<file path="config.mk">
export PLATFORM = asap7
export DESIGN_NAME = multiply_divide_unit
export DESIGN_NICKNAME = d
export VERILOG_FILES = /design/src/rtl/multiply_divide_unit.sv
export SDC_FILE = /design/constraint.sdc
export NUM_CORES = 1
export LEC_CHECK = 0
export BUFFER_PORTS_ARGS = -buffer_cell BUFx2_ASAP7_75t_R
export CORE_MARGIN = 0.5
export CORE_UTILIZATION = 40
export CORNER = BC
export CTS_BUF_LIST = BUFx2_ASAP7_75t_R
export CTS_CLUSTER_DIAMETER = 20
export CTS_CLUSTER_SIZE = 30
export DETAILED_ROUTE_END_ITERATION = 6
export GPL_TIMING_DRIVEN = 0
export MAX_ROUTING_LAYER = M5
export SYNTH_ARGS = -nofsm -noshare
export SYNTH_HDL_FRONTEND = slang
export SYNTH_SLANG_ARGS = --single-unit
</file>
<file path="constraint.sdc">
# times in ps, capacitances in fF
create_clock -name clk -period 410 [get_ports clk]
set_input_delay 102.5 -clock clk [delete_from_list [all_inputs] [get_ports clk]]
set_output_delay 102.5 -clock clk [all_outputs]
set_load 1 [all_outputs]
</file>
<file path="src/rtl/multiply_divide_unit.sv">
// multiply_divide_unit
//   Iterative RV32M multiply/divide unit. One shift-add (multiply) or
//   restoring shift-subtract (divide) step per cycle, WIDTH steps per op.
//   Operands are converted to magnitudes on accept; the sign fixup and the
//   divide-by-zero / signed-overflow special results are applied
//   combinationally from the held datapath registers in DONE.
//
//   Optional feature macro: MULDIV_EARLY_OUT_EN
//     defined     : divide-by-zero and signed overflow go IDLE -> DONE directly
//     not defined : every op takes the full WIDTH iterations
//
// Ports
//   clk        clock, rising edge
//   reset      synchronous active-high reset
//   flush      abort any in-flight operation
//   in_valid   request valid
//   in_ready   unit idle and able to accept
//   op         000 MUL,001 MULH,010 MULHSU,011 MULHU,100 DIV,101 DIVU,110 REM,111 REMU
//   in1        rs1 (multiplicand / dividend)
//   in2        rs2 (multiplier / divisor)
//   out_valid  result valid
//   out_ready  consumer takes result
//   out        result, zero while out_valid is low
module multiply_divide_unit #(
   parameter int WIDTH = 32
) (
   input  logic             clk,
   input  logic             reset,
   input  logic             flush,
   input  logic             in_valid,
   output logic             in_ready,
   input  logic [2:0]       op,
   input  logic [WIDTH-1:0] in1,
   input  logic [WIDTH-1:0] in2,
   output logic             out_valid,
   input  logic             out_ready,
   output logic [WIDTH-1:0] out
);

   localparam int CW = $clog2(WIDTH);
   localparam logic [CW-1:0]    LAST    = CW'(WIDTH - 1);
   localparam logic [WIDTH-1:0] MOST_NEG = {1'b1, {(WIDTH-1){1'b0}}};

   localparam logic [1:0] IDLE = 2'd0;
   localparam logic [1:0] BUSY = 2'd1;
   localparam logic [1:0] DONE = 2'd2;

   logic [1:0]       state;
   logic [CW-1:0]    count;
   // hi/lo: product accumulator / multiplier for multiply,
   //        partial remainder / dividend-shifting-into-quotient for divide
   logic [WIDTH-1:0] hi;
   logic [WIDTH-1:0] lo;
   logic [WIDTH-1:0] b;        // multiplicand or divisor magnitude
   logic [WIDTH-1:0] in1_q;    // raw rs1, needed for special divide results
   logic             is_div;
   logic             is_rem;
   logic             want_hi;
   logic             neg_res;
   logic             div_zero;
   logic             ovf;

   // request decode
   logic             s1_in;
   logic             s2_in;
   logic [WIDTH-1:0] mag1;
   logic [WIDTH-1:0] mag2;
   logic             div_zero_in;
   logic             ovf_in;
   logic             early;

   always_comb begin
      s1_in       = 1'b0;
      s2_in       = 1'b0;
      case (op)
         3'b001, 3'b100, 3'b110: begin
            s1_in = in1[WIDTH-1];
            s2_in = in2[WIDTH-1];
         end
         3'b010:  s1_in = in1[WIDTH-1];
         default: ;
      endcase
      mag1        = s1_in ? (~in1 + 1'b1) : in1;
      mag2        = s2_in ? (~in2 + 1'b1) : in2;
      div_zero_in = (in2 == '0);
      ovf_in      = op[2] & ~op[0] & (in1 == MOST_NEG) & (in2 == '1);
`ifdef MULDIV_EARLY_OUT_EN
      early       = op[2] & (div_zero_in | ovf_in);
`else
      early       = 1'b0;
`endif
   end

   // one iteration step
   logic [WIDTH:0] mul_sum;
   logic [WIDTH:0] div_shift;
   logic [WIDTH:0] div_diff;

   always_comb begin
      mul_sum   = {1'b0, hi} + (lo[0] ? {1'b0, b} : '0);
      div_shift = {hi, lo[WIDTH-1]};
      // partial remainder stays below the divisor, so bit WIDTH of the
      // difference is a clean borrow/sign flag
      div_diff  = div_shift - {1'b0, b};
   end

   always_ff @(posedge clk) begin
      if (reset) begin
         state    <= IDLE;
         count    <= '0;
         hi       <= '0;
         lo       <= '0;
         b        <= '0;
         in1_q    <= '0;
         is_div   <= 1'b0;
         is_rem   <= 1'b0;
         want_hi  <= 1'b0;
         neg_res  <= 1'b0;
         div_zero <= 1'b0;
         ovf      <= 1'b0;
      end else if (flush) begin
         state <= IDLE;
      end else begin
         case (state)
            IDLE: begin
               if (in_valid) begin
                  count    <= '0;
                  hi       <= '0;
                  lo       <= op[2] ? mag1 : mag2;
                  b        <= op[2] ? mag2 : mag1;
                  in1_q    <= in1;
                  is_div   <= op[2];
                  is_rem   <= op[2] & op[1];
                  want_hi  <= ~op[2] & (op[1:0] != 2'b00);
                  neg_res  <= (op[2] & op[1]) ? s1_in : (s1_in ^ s2_in);
                  div_zero <= div_zero_in;
                  ovf      <= ovf_in;
                  state    <= early ? DONE : BUSY;
               end
            end
            BUSY: begin
               if (is_div) begin
                  if (!div_diff[WIDTH]) begin
                     hi <= div_diff[WIDTH-1:0];
                     lo <= {lo[WIDTH-2:0], 1'b1};
                  end else begin
                     hi <= div_shift[WIDTH-1:0];
                     lo <= {lo[WIDTH-2:0], 1'b0};
                  end
               end else begin
                  hi <= mul_sum[WIDTH:1];
                  lo <= {mul_sum[0], lo[WIDTH-1:1]};
               end
               count <= count + 1'b1;
               if (count == LAST) state <= DONE;
            end
            DONE: begin
               if (out_ready) state <= IDLE;
            end
            default: state <= IDLE;
         endcase
      end
   end

   // final fixup
   logic [2*WIDTH-1:0] prod_fix;
   logic [WIDTH-1:0]   q_fix;
   logic [WIDTH-1:0]   r_fix;
   logic [WIDTH-1:0]   result;

   always_comb begin
      prod_fix = neg_res ? (~{hi, lo} + 1'b1) : {hi, lo};
      q_fix    = neg_res ? (~lo + 1'b1) : lo;
      r_fix    = neg_res ? (~hi + 1'b1) : hi;
      result   = '0;
      if (is_div) begin
         if (div_zero)  result = is_rem ? in1_q : '1;
         else if (ovf)  result = is_rem ? '0 : in1_q;
         else           result = is_rem ? r_fix : q_fix;
      end else begin
         result = want_hi ? prod_fix[2*WIDTH-1:WIDTH] : prod_fix[WIDTH-1:0];
      end
   end

   assign in_ready  = (state == IDLE);
   assign out_valid = (state == DONE);
   assign out       = out_valid ? result : '0;

endmodule

</file>
==> metrics.md, run 1 <==
| Metric | Value |
|---|---|
| Status | `finished with violations` |
| Violated checks | `negative setup slack` |
| Simple-Gate Fraction of Synth Area | `0.259` |
| R2R cell count | `17` |
| Routed WL per cell | `3.65 um` |
| Grt M2 use | `0.364` |
| Grt peak-use layer | `M2` |
| Global route total overflow | `0` |
| Worst Setup End Kind | `output pin` |
| Adder-cell share of the synthesized area | `0.0219` |
| Pleak | `241 nW` |
| Core Util, Final | `0.447` |
| Prevailing post-synth register cell | `DFFHQNx1` |
| Mapped cell area | `276 um2` |
| HP Class | `in -> reg` |
| Compound-Gate Fraction of Synth Area | `0.324` |
| DRT Pass-1 Iters | `6` |
| Max Buffers Root-to-Sink | `2` |
| Comb pwr share | `0.488` |
| Die Wd | `27.3 um` |
| Worst slew pin tran | `71.6 ps` |
| Fin Hold WS | `44.4 ps` |
| All-layer global routing usage | `0.215` |
| Setup violations, final | `32` |
| Clock Sinks | `141` |
| Setup slack, reg-to-reg | `4 ps` |
| Post-DP HPWL | `8360 um` |
| Syn Nets | `2487` |
| Die footprint | `744 um2` |
| Power Internal | `0.00109 W` |
| Sw Share | `0.401` |
| Max Cap Viol | `0` |
| Io pins | `106` |
| Share of layout cells above drive strength 1 | `0.531` |
| Final Hold Vio Count | `0` |
| Core Region | `686 um2` |
| Total chip power | `0.00182 W` |
| Clk pwr share | `0.193` |
| Largest family of logic cells by synthesized area | `compound AO/OA/AOI/OAI gates` |
| Clock skew | `6.43 ps` |
| Crit path kind | `reg -> out` |
| Final GP Congestion | `0.793` |
| CTS Hold Bufs | `0` |
| CTS tree | `built` |
| Commonest non-fill, non-tap cell in the layout | `BUFx2` |
| Via Count | `25900` |
| Root buf cell | `BUFx2` |
| Worst Hold Launch | `flush` |
| Synth top area share | `0.149` |
| I/O Buffers | `103` |
| FF+latch count, synth | `141` |
| Synth area leader | `DFFHQNx1` |
| Xor and xnor area share after synthesis | `0.168` |
| R2r endpoint | `hi[29]$_SDFFE_PP0P_` |
| PD cells | `5920 mW/mm2` |
| Seq/Total Area, Yosys | `0.149` |
| Max H-tree Level | `4` |
| Synth warn | `1` |
| Critical Path Start Type | `flop` |
| Worst EP required | `308 ps` |
| Final period utilization | `1.17` |
| Antenna-violating nets left | `0` |
| Clk pin slew, worst setup/hold paths | `36 ps` |
| M3 usage | `0.340` |
| Net load switching power | `0.000729 W` |
| VDD IR max | `2180 uV` |
| Avg Inst Size Synth | `0.114 um2` |
| Initial Util | `0.403` |
| Maximum clock frequency | `2090 MHz` |
| Fraction of registers with async set/reset | `0` |
| R2r startpoint | `lo[0]$_SDFFE_PP0P_` |
| Post-synth cell types | `38` |
| Global-route wire length before repair | `14400 um` |
| DRC errors left | `0` |
| Worst Path Max Fanout | `4` |
| Setup ws final | `-68.8 ps` |
| FILL cells | `3725` |
| Clock insertion delay at the later pin of the skew report | `73 ps` |
| Mapped Cells | `2413` |
| Register share of total power | `0.320` |
| Tmin final | `479 ps` |
| M4 Use GR | `0.0513` |
| Largest cells by area after synthesis | `DFFHQNx1, XNOR2x2, OA211x2` |
| Nets | `2681` |
| Slew HR | `0.776` |
| Worst Hold Path Cells | `3` |
| Initial drt markers | `727` |
| Worst Hold End | `state[1]$_SDFFE_PP0P_` |
| Vias in the first global route | `21800` |
| Die H | `27.3 um` |
| Number of diodes | `0` |
| Crit path DAT | `376 ps` |
| Layout area overhead | `11.0%` |
| Via-to-Cell Ratio | `9.05` |
| Row count | `97` |
| Final wirelength | `10500 um` |
| Num CTS Buffers | `17` |
| Max Slew Vio Count | `0` |
| Largest net degree at the start of global routing | `17` |
| RSZ-0062 raised after global routing | `yes` |
| Commonest non-fill, non-tap cells in the layout | `BUFx2, XNOR2x2, AO21x1` |
[flip-flops by register name, summed over array words and instances (netlist names)]
| register | count |
|---|---|
| hi | 32 |
| lo | 32 |
| neg_res | 1 |
| b | 32 |
| is_div | 1 |
| ovf | 1 |
| is_rem | 1 |
| div_zero | 1 |
| want_hi | 1 |
| in1_q | 32 |
| count | 5 |
| state | 2 |
[worst max-delay path: stages (launching register included)]
cell and delay, ps:
DFFHQNx2 50, AND5x2 32, AND4x2 30, AND5x2 28
AND3x4 23, AND2x4 14, AO21x2 16, OA21x2 21
XNOR2x2 25, NAND2x1 6, OA211x2 26, AO21x1 16
BUFx3 13
[power groups by stage]
stage	Clock, W	Sequential, W	Combinational (W)
finish	0.000350	0.000580	0.000885
global route	0.000366	0.000581	0.000902
CTS	0.000346	0.000579	0.000861
detailed placement	0	0.000600	0.000836
global placement	0	0.000600	0.000833
floorplan	0	0.000595	0.000688
[kinds of logic (layout without fill, tap and decap cells)]
family | after synthesis | in the layout
AO/OA/AOI/OAI | 784 | 784
XOR/XNOR | 289 | 289
flip-flops | 141 | 141
buffers and inverters | 354 | 561
adder cells (fa/ha/maj) | 45 | 45
AND/OR/NAND/NOR | 800 | 800
[routing by layer]
metal / wire (um) / part of all wire / up-vias
M1: - / - / 8967
M2: 3610 / 0.35 / 14300
M3: 5070 / 0.49 / 2329
M4: 1320 / 0.13 / 277
M5: 446 / 0.043 / 0
M6: 0 / 0 / 0
M7: 0 / 0 / -
[how the worst max path moves through the flow]
| stage | startpoint | end | slack, ps | cells after the start |
|---|---|---|---|---|
| 6_report | lo[3]$_SDFFE_PP0P_ | out[15] | -69 | 12 |
| 4_1_cts | lo[4]$_SDFFE_PP0P_ | out[15] | -67 | 12 |
| 3_3_place_gp | lo[0]$_SDFFE_PP0P_ | hi[21]$_SDFFE_PP0P_ | -42 | 18 |
| 2_1_floorplan | lo[3]$_SDFFE_PP0P_ | out[15] | 0.2 | 11 |
| 5_1_grt | lo[3]$_SDFFE_PP0P_ | out[15] | -78 | 12 |
| 3_5_place_dp | lo[0]$_SDFFE_PP0P_ | hi[21]$_SDFFE_PP0P_ | -41 | 18 |
[Yosys cell counts, types with 13 or more instances]
library cell  instances
XNOR2x2             234
AO21x1              211
BUFx2               209
NAND2x1             200
OA211x2             197
AND2x2              171
INVx1               145
DFFHQNx1            141
OA21x2              119
NOR2x1              100
OR3x1                92
OR2x2                81
AND3x1               74
AO32x1               58
XOR2x2               55
AND4x1               44
MAJx2                43
AO221x1              35
OAI21x1              35
AOI21x1              33
AOI211x1             27
AO22x1               18
OR4x1                17
OA222x2              15
AND5x1               14
OAI22x1              13
[repair_timing]
action	CTS	global route
resized for setup	134	21
pin swaps	39	22
setup buffers	66	13
endpoints found under the setup margin	41	56
gates cloned	2	0
[layout make-up]
class,count,area (um2),share of cell area
plain buffers,201,16.8,0.0548
clock buffers,17,1.24,0.00404
clock inverters,15,2.61,0.00852
inverters,145,6.39,0.0208
multi-input cells,1918,216,0.703
flip-flops and latches,141,41.3,0.135
well taps,243,7.09,0.0231
repair buffers,183,15.5,0.0505
[stage by stage]
step	area, um2	TNS [ps]	std cells	setup slack (ps)
CTS	305	-1645	2851	-67.1
floorplan	277	0	2413	0.240
finish	306	-1671	2863	-68.8
detailed placement	291	-668	2759	-40.6
global placement	291	-654	2759	-41.5
global route	306	-2022	2863	-78.4
Power figures use the tool's default switching activity.
==> run 2, diff against run 1 <==
--- a/config.mk
+++ b/config.mk
@@ -15,6 +15,7 @@
 export DETAILED_ROUTE_END_ITERATION = 6
 export GPL_TIMING_DRIVEN = 0
 export MAX_ROUTING_LAYER = M5
+export SETUP_SLACK_MARGIN = 40.0
 export SYNTH_ARGS = -nofsm -noshare
 export SYNTH_HDL_FRONTEND = slang
 export SYNTH_SLANG_ARGS = --single-unit
==> metrics.md, run 2 (synthesized netlist as in run 1, its figures left out) <==
| Metric | Value |
|---|---|
| Status | `finished with violations` |
| Violated checks | `negative setup slack` |
| I/O Buffers | `103 (unchanged)` |
| Worst Path Max Fanout | `4 (unchanged)` |
| Wire length on M4 | `1300 um (-1.6%)` |
| Via-to-Cell Ratio | `8.92 (-1.4%)` |
| Worst slew pin tran | `71.6 ps (-0.0127 ps)` |
| Clock Sinks | `141 (unchanged)` |
| CP Depth | `13 (+1)` |
| Initial drt markers | `522 (-28%)` |
| Worst Setup End Kind | `output pin` |
| R2r startpoint | `lo[0]$_SDFFE_PP0P_` |
| Most frequent CP cell | `AND5x2` |
| Final period utilization | `1.17 (+0.00441)` |
| Slowest cell on crit path | `DFFHQNx1` |
| Setup violations, final | `42 (+31%)` |
| Number of diodes | `0 (unchanged)` |
| Io pins | `106 (unchanged)` |
| Kind of cell adding the most delay to the critical path | `simple AND/OR/NAND/NOR gates` |
| RSZ-0062 raised after global routing | `yes` |
| M2 wire length | `3670 um (+1.5%)` |
| Share of layout cells above drive strength 1 | `0.544 (+0.0128)` |
| Grt M2 use | `0.365 (+0.00104)` |
| Root buf cell | `BUFx2` |
| Max H-tree Level | `4 (unchanged)` |
| Largest net degree at the start of global routing | `17 (unchanged)` |
| Global-route wire length before repair | `14300 um (-0.51%)` |
| Worst Hold Path Cells | `3 (unchanged)` |
| Worst EP required | `308 ps (about the same)` |
| HP Class | `in -> reg` |
| R2r endpoint | `hi[29]$_SDFFE_PP0P_` |
| FF+latch area | `41.3 um2 (unchanged)` |
| DR WL M3 | `5030 um (-0.87%)` |
| VDD IR max | `2380 uV (+9.0%)` |
| PD cells | `5890 mW/mm2 (-0.63%)` |
| DRT Pass-1 Iters | `4 (-2)` |
| M3 usage | `0.334 (-0.00604)` |
| Final GP Congestion | `0.777 (-2.1%)` |
| Core Region | `686 um2 (unchanged)` |
| Die H | `27.3 um (unchanged)` |
| Clock insertion delay at the later pin of the skew report | `76 ps (+2 ps)` |
| Num CTS Buffers | `17 (unchanged)` |
| Antenna-violating nets left | `0 (unchanged)` |
| Crit path DAT | `378 ps (+2 ps)` |
| Crit path largest cell delay | `44 ps (-6 ps)` |
| Slew HR | `0.776 (about the same)` |
| All-layer global routing usage | `0.214 (-0.000854)` |
| Global route total overflow | `0 (unchanged)` |
| Initial Util | `0.403 (unchanged)` |
| CP bufs+invs | `2 (+1)` |
| End of the critical path | `out[15]` |
| Placed cells | `2759 (unchanged)` |
| CTS tree | `built` |
| FILL cells | `3683 (-1.1%)` |
| Max Slew Vio Count | `0 (unchanged)` |
| Maximum clock frequency | `2080 MHz (-0.38%)` |
| Die footprint | `744 um2 (unchanged)` |
| Layout area overhead | `13.3%` |
| Routed WL per cell | `3.57 um (-2.2%)` |
| Clk pin slew, worst setup/hold paths | `37 ps (about the same)` |
| Setup ws final | `-70.6 ps (-1.81 ps)` |
| Finished Layout Cells | `2919 (+2.0%)` |
| Commonest non-fill, non-tap cells in the layout | `BUFx2, XNOR2x2, AO21x1` |
| DRC errors left | `0 (unchanged)` |
| Nets | `2737 (+2.1%)` |
| M4 Use GR | `0.0524 (+0.00110)` |
| Multi-input logic area | `216 um2 (about the same)` |
| Crit path kind | `reg -> out` |
| Die Wd | `27.3 um (unchanged)` |
| Commonest non-fill, non-tap cell in the layout | `BUFx2` |
| Tmin final | `481 ps (+1.81 ps)` |
| Critical Path Start Type | `flop` |
| Final wirelength | `10400 um (-0.25%)` |
| Via Count | `26000 (+0.54%)` |
| Row count | `97 (unchanged)` |
| Post-DP HPWL | `8390 um (+0.38%)` |
| Setup slack, reg-to-reg | `-50 ps (-53 ps)` |
| Crit. Startpoint | `lo[0]$_SDFFE_PP0P_` |
| Max Buffers Root-to-Sink | `2 (unchanged)` |
| R2R cell count | `21 (+4)` |
| Core Util, Final | `0.456 (+0.00929)` |
| CTS Hold Bufs | `0 (unchanged)` |
| Final Hold Vio Count | `0 (unchanged)` |
| Grt peak-use layer | `M2` |
| Max Cap Viol | `0 (unchanged)` |
| Clock skew | `8.05 ps (+1.62 ps)` |
| Vias in the first global route | `21800 (+0.041%)` |
| CP cell instances | `BUFx6f > AND5x2 > AND4x2 > AND5x2 > AND3x4 > AND2x4 > AO21x2 > OA21x2 > XNOR2x2 > NAND2x1 > OA211x2 > AO21x1 > BUFx3` |
| Pleak | `250 nW (+3.9%)` |
## run 2: worst min path at each step
stage / end / start
detailed placement: lo[21]$_SDFFE_PP0P_ / lo[21]$_SDFFE_PP0P_
global placement: lo[21]$_SDFFE_PP0P_ / lo[21]$_SDFFE_PP0P_
CTS: state[1]$_SDFFE_PP0P_ / flush
global route: in1_q[30]$_SDFFE_PP0P_ / in1[30]
floorplan: lo[21]$_SDFFE_PP0P_ / lo[21]$_SDFFE_PP0P_
finish: state[1]$_SDFFE_PP0P_ / flush
## run 2: power by group
part / switching, W / internal, W
clock: 0.000259 / 0.0000915
combinational: 0.000451 / 0.000459
sequential: 0.0000260 / 0.000554
total: 0.000736 / 0.00111
## run 2: timing repair
item / CTS / global route
setup endpoints to repair: 63 / 61
pin swaps: 35 / 42
resized for setup: 122 / 43
endpoints found under the hold margin: 0 / 0
setup buffers: 74 / 54
## run 2: worst register-to-register path, delay by kind of cell (launching register included)
| family | cells | stage delay (ps) |
|---|---|---|
| AO/OA/AOI/OAI | 8 | 190 |
| XOR/XNOR | 1 | 26 |
| adder cells (fa/ha/maj) | 1 | 24 |
| buffers and inverters | 9 | 123 |
| flip-flops | 1 | 43 |
| AND/OR/NAND/NOR | 2 | 42 |
## run 2: area by class of cell
| cell class | instances | area share |
|---|---|---|
| multi-input combinational | 1918 | 0.689 |
| sequential | 141 | 0.132 |
| timing repair buffer | 231 | 0.0634 |
| buffer | 209 | 0.0590 |
| tap | 243 | 0.0226 |
| inverter | 145 | 0.0206 |
| clock inverter | 15 | 0.00890 |
| clock buffer | 17 | 0.00396 |
## run 2: metrics by stage
stage	setup TNS [ps]	instance area (um2)	setup WS [ps]	power [W]	hold slack, ps
after global placement	-318	293	-36.5	0.00144	42.9
after floorplan	0	278	11.4	0.00129	41.6
final	-2054	313	-70.6	0.00184	43.7
after detailed placement	-341	293	-35.9	0.00144	43.0
after CTS	-1963	307	-69.8	0.00180	40.2
after global routing	-2499	313	-81.6	0.00187	36.4
## run 2: routing by layer
| layer | vias up | share of wire |
|---|---|---|
| M3 | 2257 | 0.48 |
| M4 | 214 | 0.12 |
| M5 | 0 | 0.042 |
| M2 | 14500 | 0.35 |
| M6 | 0 | 0 |
| M7 | - | 0 |
| M1 | 9079 | - |
==> run 3, diff against run 2 <==
--- a/config.mk
+++ b/config.mk
@@ -15,6 +15,7 @@
 export DETAILED_ROUTE_END_ITERATION = 6
 export GPL_TIMING_DRIVEN = 0
 export MAX_ROUTING_LAYER = M5
+export PLACE_DENSITY = 0.57
 export SETUP_SLACK_MARGIN = 40.0
 export SYNTH_ARGS = -nofsm -noshare
 export SYNTH_HDL_FRONTEND = slang
==> metrics.md, run 3 (synthesized netlist as in run 1, its figures left out) <==
| Metric | Value |
|---|---|
| CTS tree | `built` |
| Max H-tree Level | `4 (unchanged)` |
| Worst Path Max Fanout | `3 (-1)` |
| VDD IR max | `1830 uV (-23%)` |
| Worst slew pin tran | `74.7 ps (+3.12 ps)` |
| R2R cell count | `22 (+4.8%)` |
| Antenna-violating nets left | `0 (unchanged)` |
| Row count | `97 (unchanged)` |
| Final GP Congestion | `0.818 (+5.2%)` |
| Wire length on M4 | `1240 um (-4.0%)` |
| Root buf cell | `BUFx2` |
| Status | `finished with violations` |
| Violated checks | `negative setup slack` |
| Post-DP HPWL | `8510 um (+1.4%)` |
| I/O Buffers | `103 (unchanged)` |
| Clock Sinks | `141 (unchanged)` |
| CP cell instances | `AND5x2 > AND4x2 > AND5x2 > AND3x4 > AND2x4 > AO21x2 > OA21x2 > XNOR2x2 > NAND2x1 > OA211x2 > AO21x2 > BUFx3` |
| Final period utilization | `1.19 (+0.0220)` |
| Clk pin slew, worst setup/hold paths | `35 ps (-2 ps)` |
| Crit path largest cell delay | `49 ps (+5 ps)` |
| Finished Layout Cells | `2911 (-0.27%)` |
| Setup ws final | `-79.6 ps (-9.01 ps)` |
| Initial Util | `0.403 (unchanged)` |
| Die H | `27.3 um (unchanged)` |
| HP Class | `in -> reg` |
| Number of diodes | `0 (unchanged)` |
| PD cells | `5850 mW/mm2 (-0.57%)` |
| Max Cap Viol | `0 (unchanged)` |
| Setup slack, reg-to-reg | `-46 ps (+4 ps)` |
| RSZ-0062 raised after global routing | `yes` |
| Via-to-Cell Ratio | `8.93 (about the same)` |
| Global route total overflow | `0 (unchanged)` |
| All-layer global routing usage | `0.223 (+0.00959)` |
| Global-route wire length before repair | `14800 um (+3.7%)` |
| Worst EP required | `308 ps (about the same)` |
| Die Wd | `27.3 um (unchanged)` |
| Final wirelength | `10900 um (+4.1%)` |
| Layout area overhead | `13.2% (about the same)` |
| Vias in the first global route | `21800 (-0.046%)` |
| Num CTS Buffers | `17 (unchanged)` |
| Tmin final | `490 ps (+9.01 ps)` |
| Core Util, Final | `0.456 (about the same)` |
| Placed cells | `2759 (unchanged)` |
| CP bufs+invs | `1 (-1)` |
| Multi-input logic area | `216 um2 (+0.28%)` |
| Io pins | `106 (unchanged)` |
| Worst Hold End | `state[1]$_SDFFE_PP0P_` |
| Largest net degree at the start of global routing | `17 (unchanged)` |
| M2 wire length | `3950 um (+7.7%)` |
| Clock skew | `6.57 ps (-1.48 ps)` |
| Routed WL per cell | `3.73 um (+4.4%)` |
| FILL cells | `3736 (+1.4%)` |
| Setup violations, final | `42 (unchanged)` |
| Commonest non-fill, non-tap cells in the layout | `BUFx2, XNOR2x2, AO21x1` |
| Clock insertion delay at the later pin of the skew report | `76 ps (about the same)` |
| Slowest cell on crit path | `DFFHQNx2` |
| R2r endpoint | `hi[29]$_SDFFE_PP0P_` |
| DR WL M3 | `5410 um (+7.6%)` |
| DRC errors left | `0 (unchanged)` |
| Maximum clock frequency | `2040 MHz (-1.8%)` |
| Crit path DAT | `387 ps (+9 ps)` |
| Max Buffers Root-to-Sink | `2 (unchanged)` |
| Worst Hold Path Cells | `3 (unchanged)` |
| Commonest non-fill, non-tap cell in the layout | `BUFx2` |
| Core Region | `686 um2 (unchanged)` |
| Worst Setup End Kind | `output pin` |
| Kind of cell adding the most delay to the critical path | `simple AND/OR/NAND/NOR gates` |
| Slew HR | `0.766 (-0.00974)` |
| CTS Hold Bufs | `0 (unchanged)` |
| Share of layout cells above drive strength 1 | `0.544 (about the same)` |
| Initial drt markers | `823 (+58%)` |
| DRT Pass-1 Iters | `6 (+2)` |
| Final Hold Vio Count | `0 (unchanged)` |
| Pleak | `251 nW (+0.30%)` |
| R2r startpoint | `lo[0]$_SDFFE_PP0P_` |
| Die footprint | `744 um2 (unchanged)` |
| Via Count | `26000 (-0.19%)` |
| Max Slew Vio Count | `0 (unchanged)` |
| Nets | `2729 (-0.29%)` |
| Crit path kind | `reg -> out` |
| Critical Path Start Type | `flop` |
| Worst Hold Launch | `flush` |
| FF+latch area | `41.3 um2 (about the same)` |
==> run 3: per-stage QoR <==
step / total power, W / hold slack [ps] / area [um2] / worst slack, ps / setup TNS [ps]
6_report: 0.00183 / 43.7 / 313 / -79.6 / -2402
5_1_grt: 0.00187 / 34.9 / 313 / -91.3 / -2842
4_1_cts: 0.00179 / 40.5 / 308 / -81.4 / -2266
3_5_place_dp: 0.00144 / 43.3 / 293 / -39.3 / -479
3_3_place_gp: 0.00144 / 42.8 / 293 / -40.1 / -456
2_1_floorplan: 0.00129 / 41.6 / 278 / 11.4 / 0
==> run 3: metal layers <==
layer | GRT usage | up-vias | share of wire
M7 | - | - | 0
M6 | - | 0 | 0
M5 | 0.0282 | 0 | 0.023
M4 | 0.0432 | 183 | 0.11
M3 | 0.362 | 2119 | 0.50
M2 | 0.397 | 14600 | 0.36
M1 | - | 9063 | -
==> run 3: final cells by class <==
| class | instances | area share |
|---|---|---|
| tap | 243 | 0.0227 |
| buffer | 209 | 0.0600 |
| timing repair buffer | 223 | 0.0631 |
| sequential | 141 | 0.132 |
| multi-input combinational | 1918 | 0.692 |
| inverter | 145 | 0.0205 |
| clock buffer | 17 | 0.00396 |
| clock inverter | 15 | 0.00592 |
==> run 3: worst max path at each step <==
stage / startpoint / end / slack (ps) / depth (start not counted)
CTS: lo[3]$_SDFFE_PP0P_ / out[18] / -81 / 11
detailed placement: lo[3]$_SDFFE_PP0P_ / out[15] / -39 / 12
floorplan: lo[0]$_SDFFE_PP0P_ / hi[21]$_SDFFE_PP0P_ / 11 / 18
global placement: lo[3]$_SDFFE_PP0P_ / out[15] / -40 / 12
global route: lo[3]$_SDFFE_PP0P_ / out[15] / -91 / 12
finish: lo[3]$_SDFFE_PP0P_ / out[15] / -80 / 12
==> run 3: what timing repair did <==
item | 4_1_cts | 5_1_grt
setup buffers | 83 | 33
resized for setup | 151 | 41
gates cloned | 1 | 3
pin swaps | 47 | 49
setup endpoints to repair | 66 | 62
==> run 3: report_power, final <==
part | leakage [nW] | internal (W) | total [W] | switching (W)
logic | 226 | 0.000460 | 0.000912 | 0.000451
clock network | 1.85 | 0.0000872 | 0.000339 | 0.000251
registers | 23.7 | 0.000554 | 0.000580 | 0.0000254
total | 251 | 0.00110 | 0.00183 | 0.000728
==> run 3: worst register-to-register path, stage delays in order, from the launching register on <==
cell and delay (ps):
DFFHQNx1 42, BUFx6f 15, BUFx6f 11, BUFx6f 11
BUFx6f 13, BUFx6f 15, BUFx12f 13, BUFx12f 12
BUFx12f 12, BUFx12f 13, OR3x1 28, FAx1 22
INVx1 15, OA21x2 19, OR3x1 25, OA211x2 34
OA211x2 26, OA31x2 22, OAI21x1 20, NAND2x1 11
OA211x2 28, XOR2x2 25, AO221x1 17
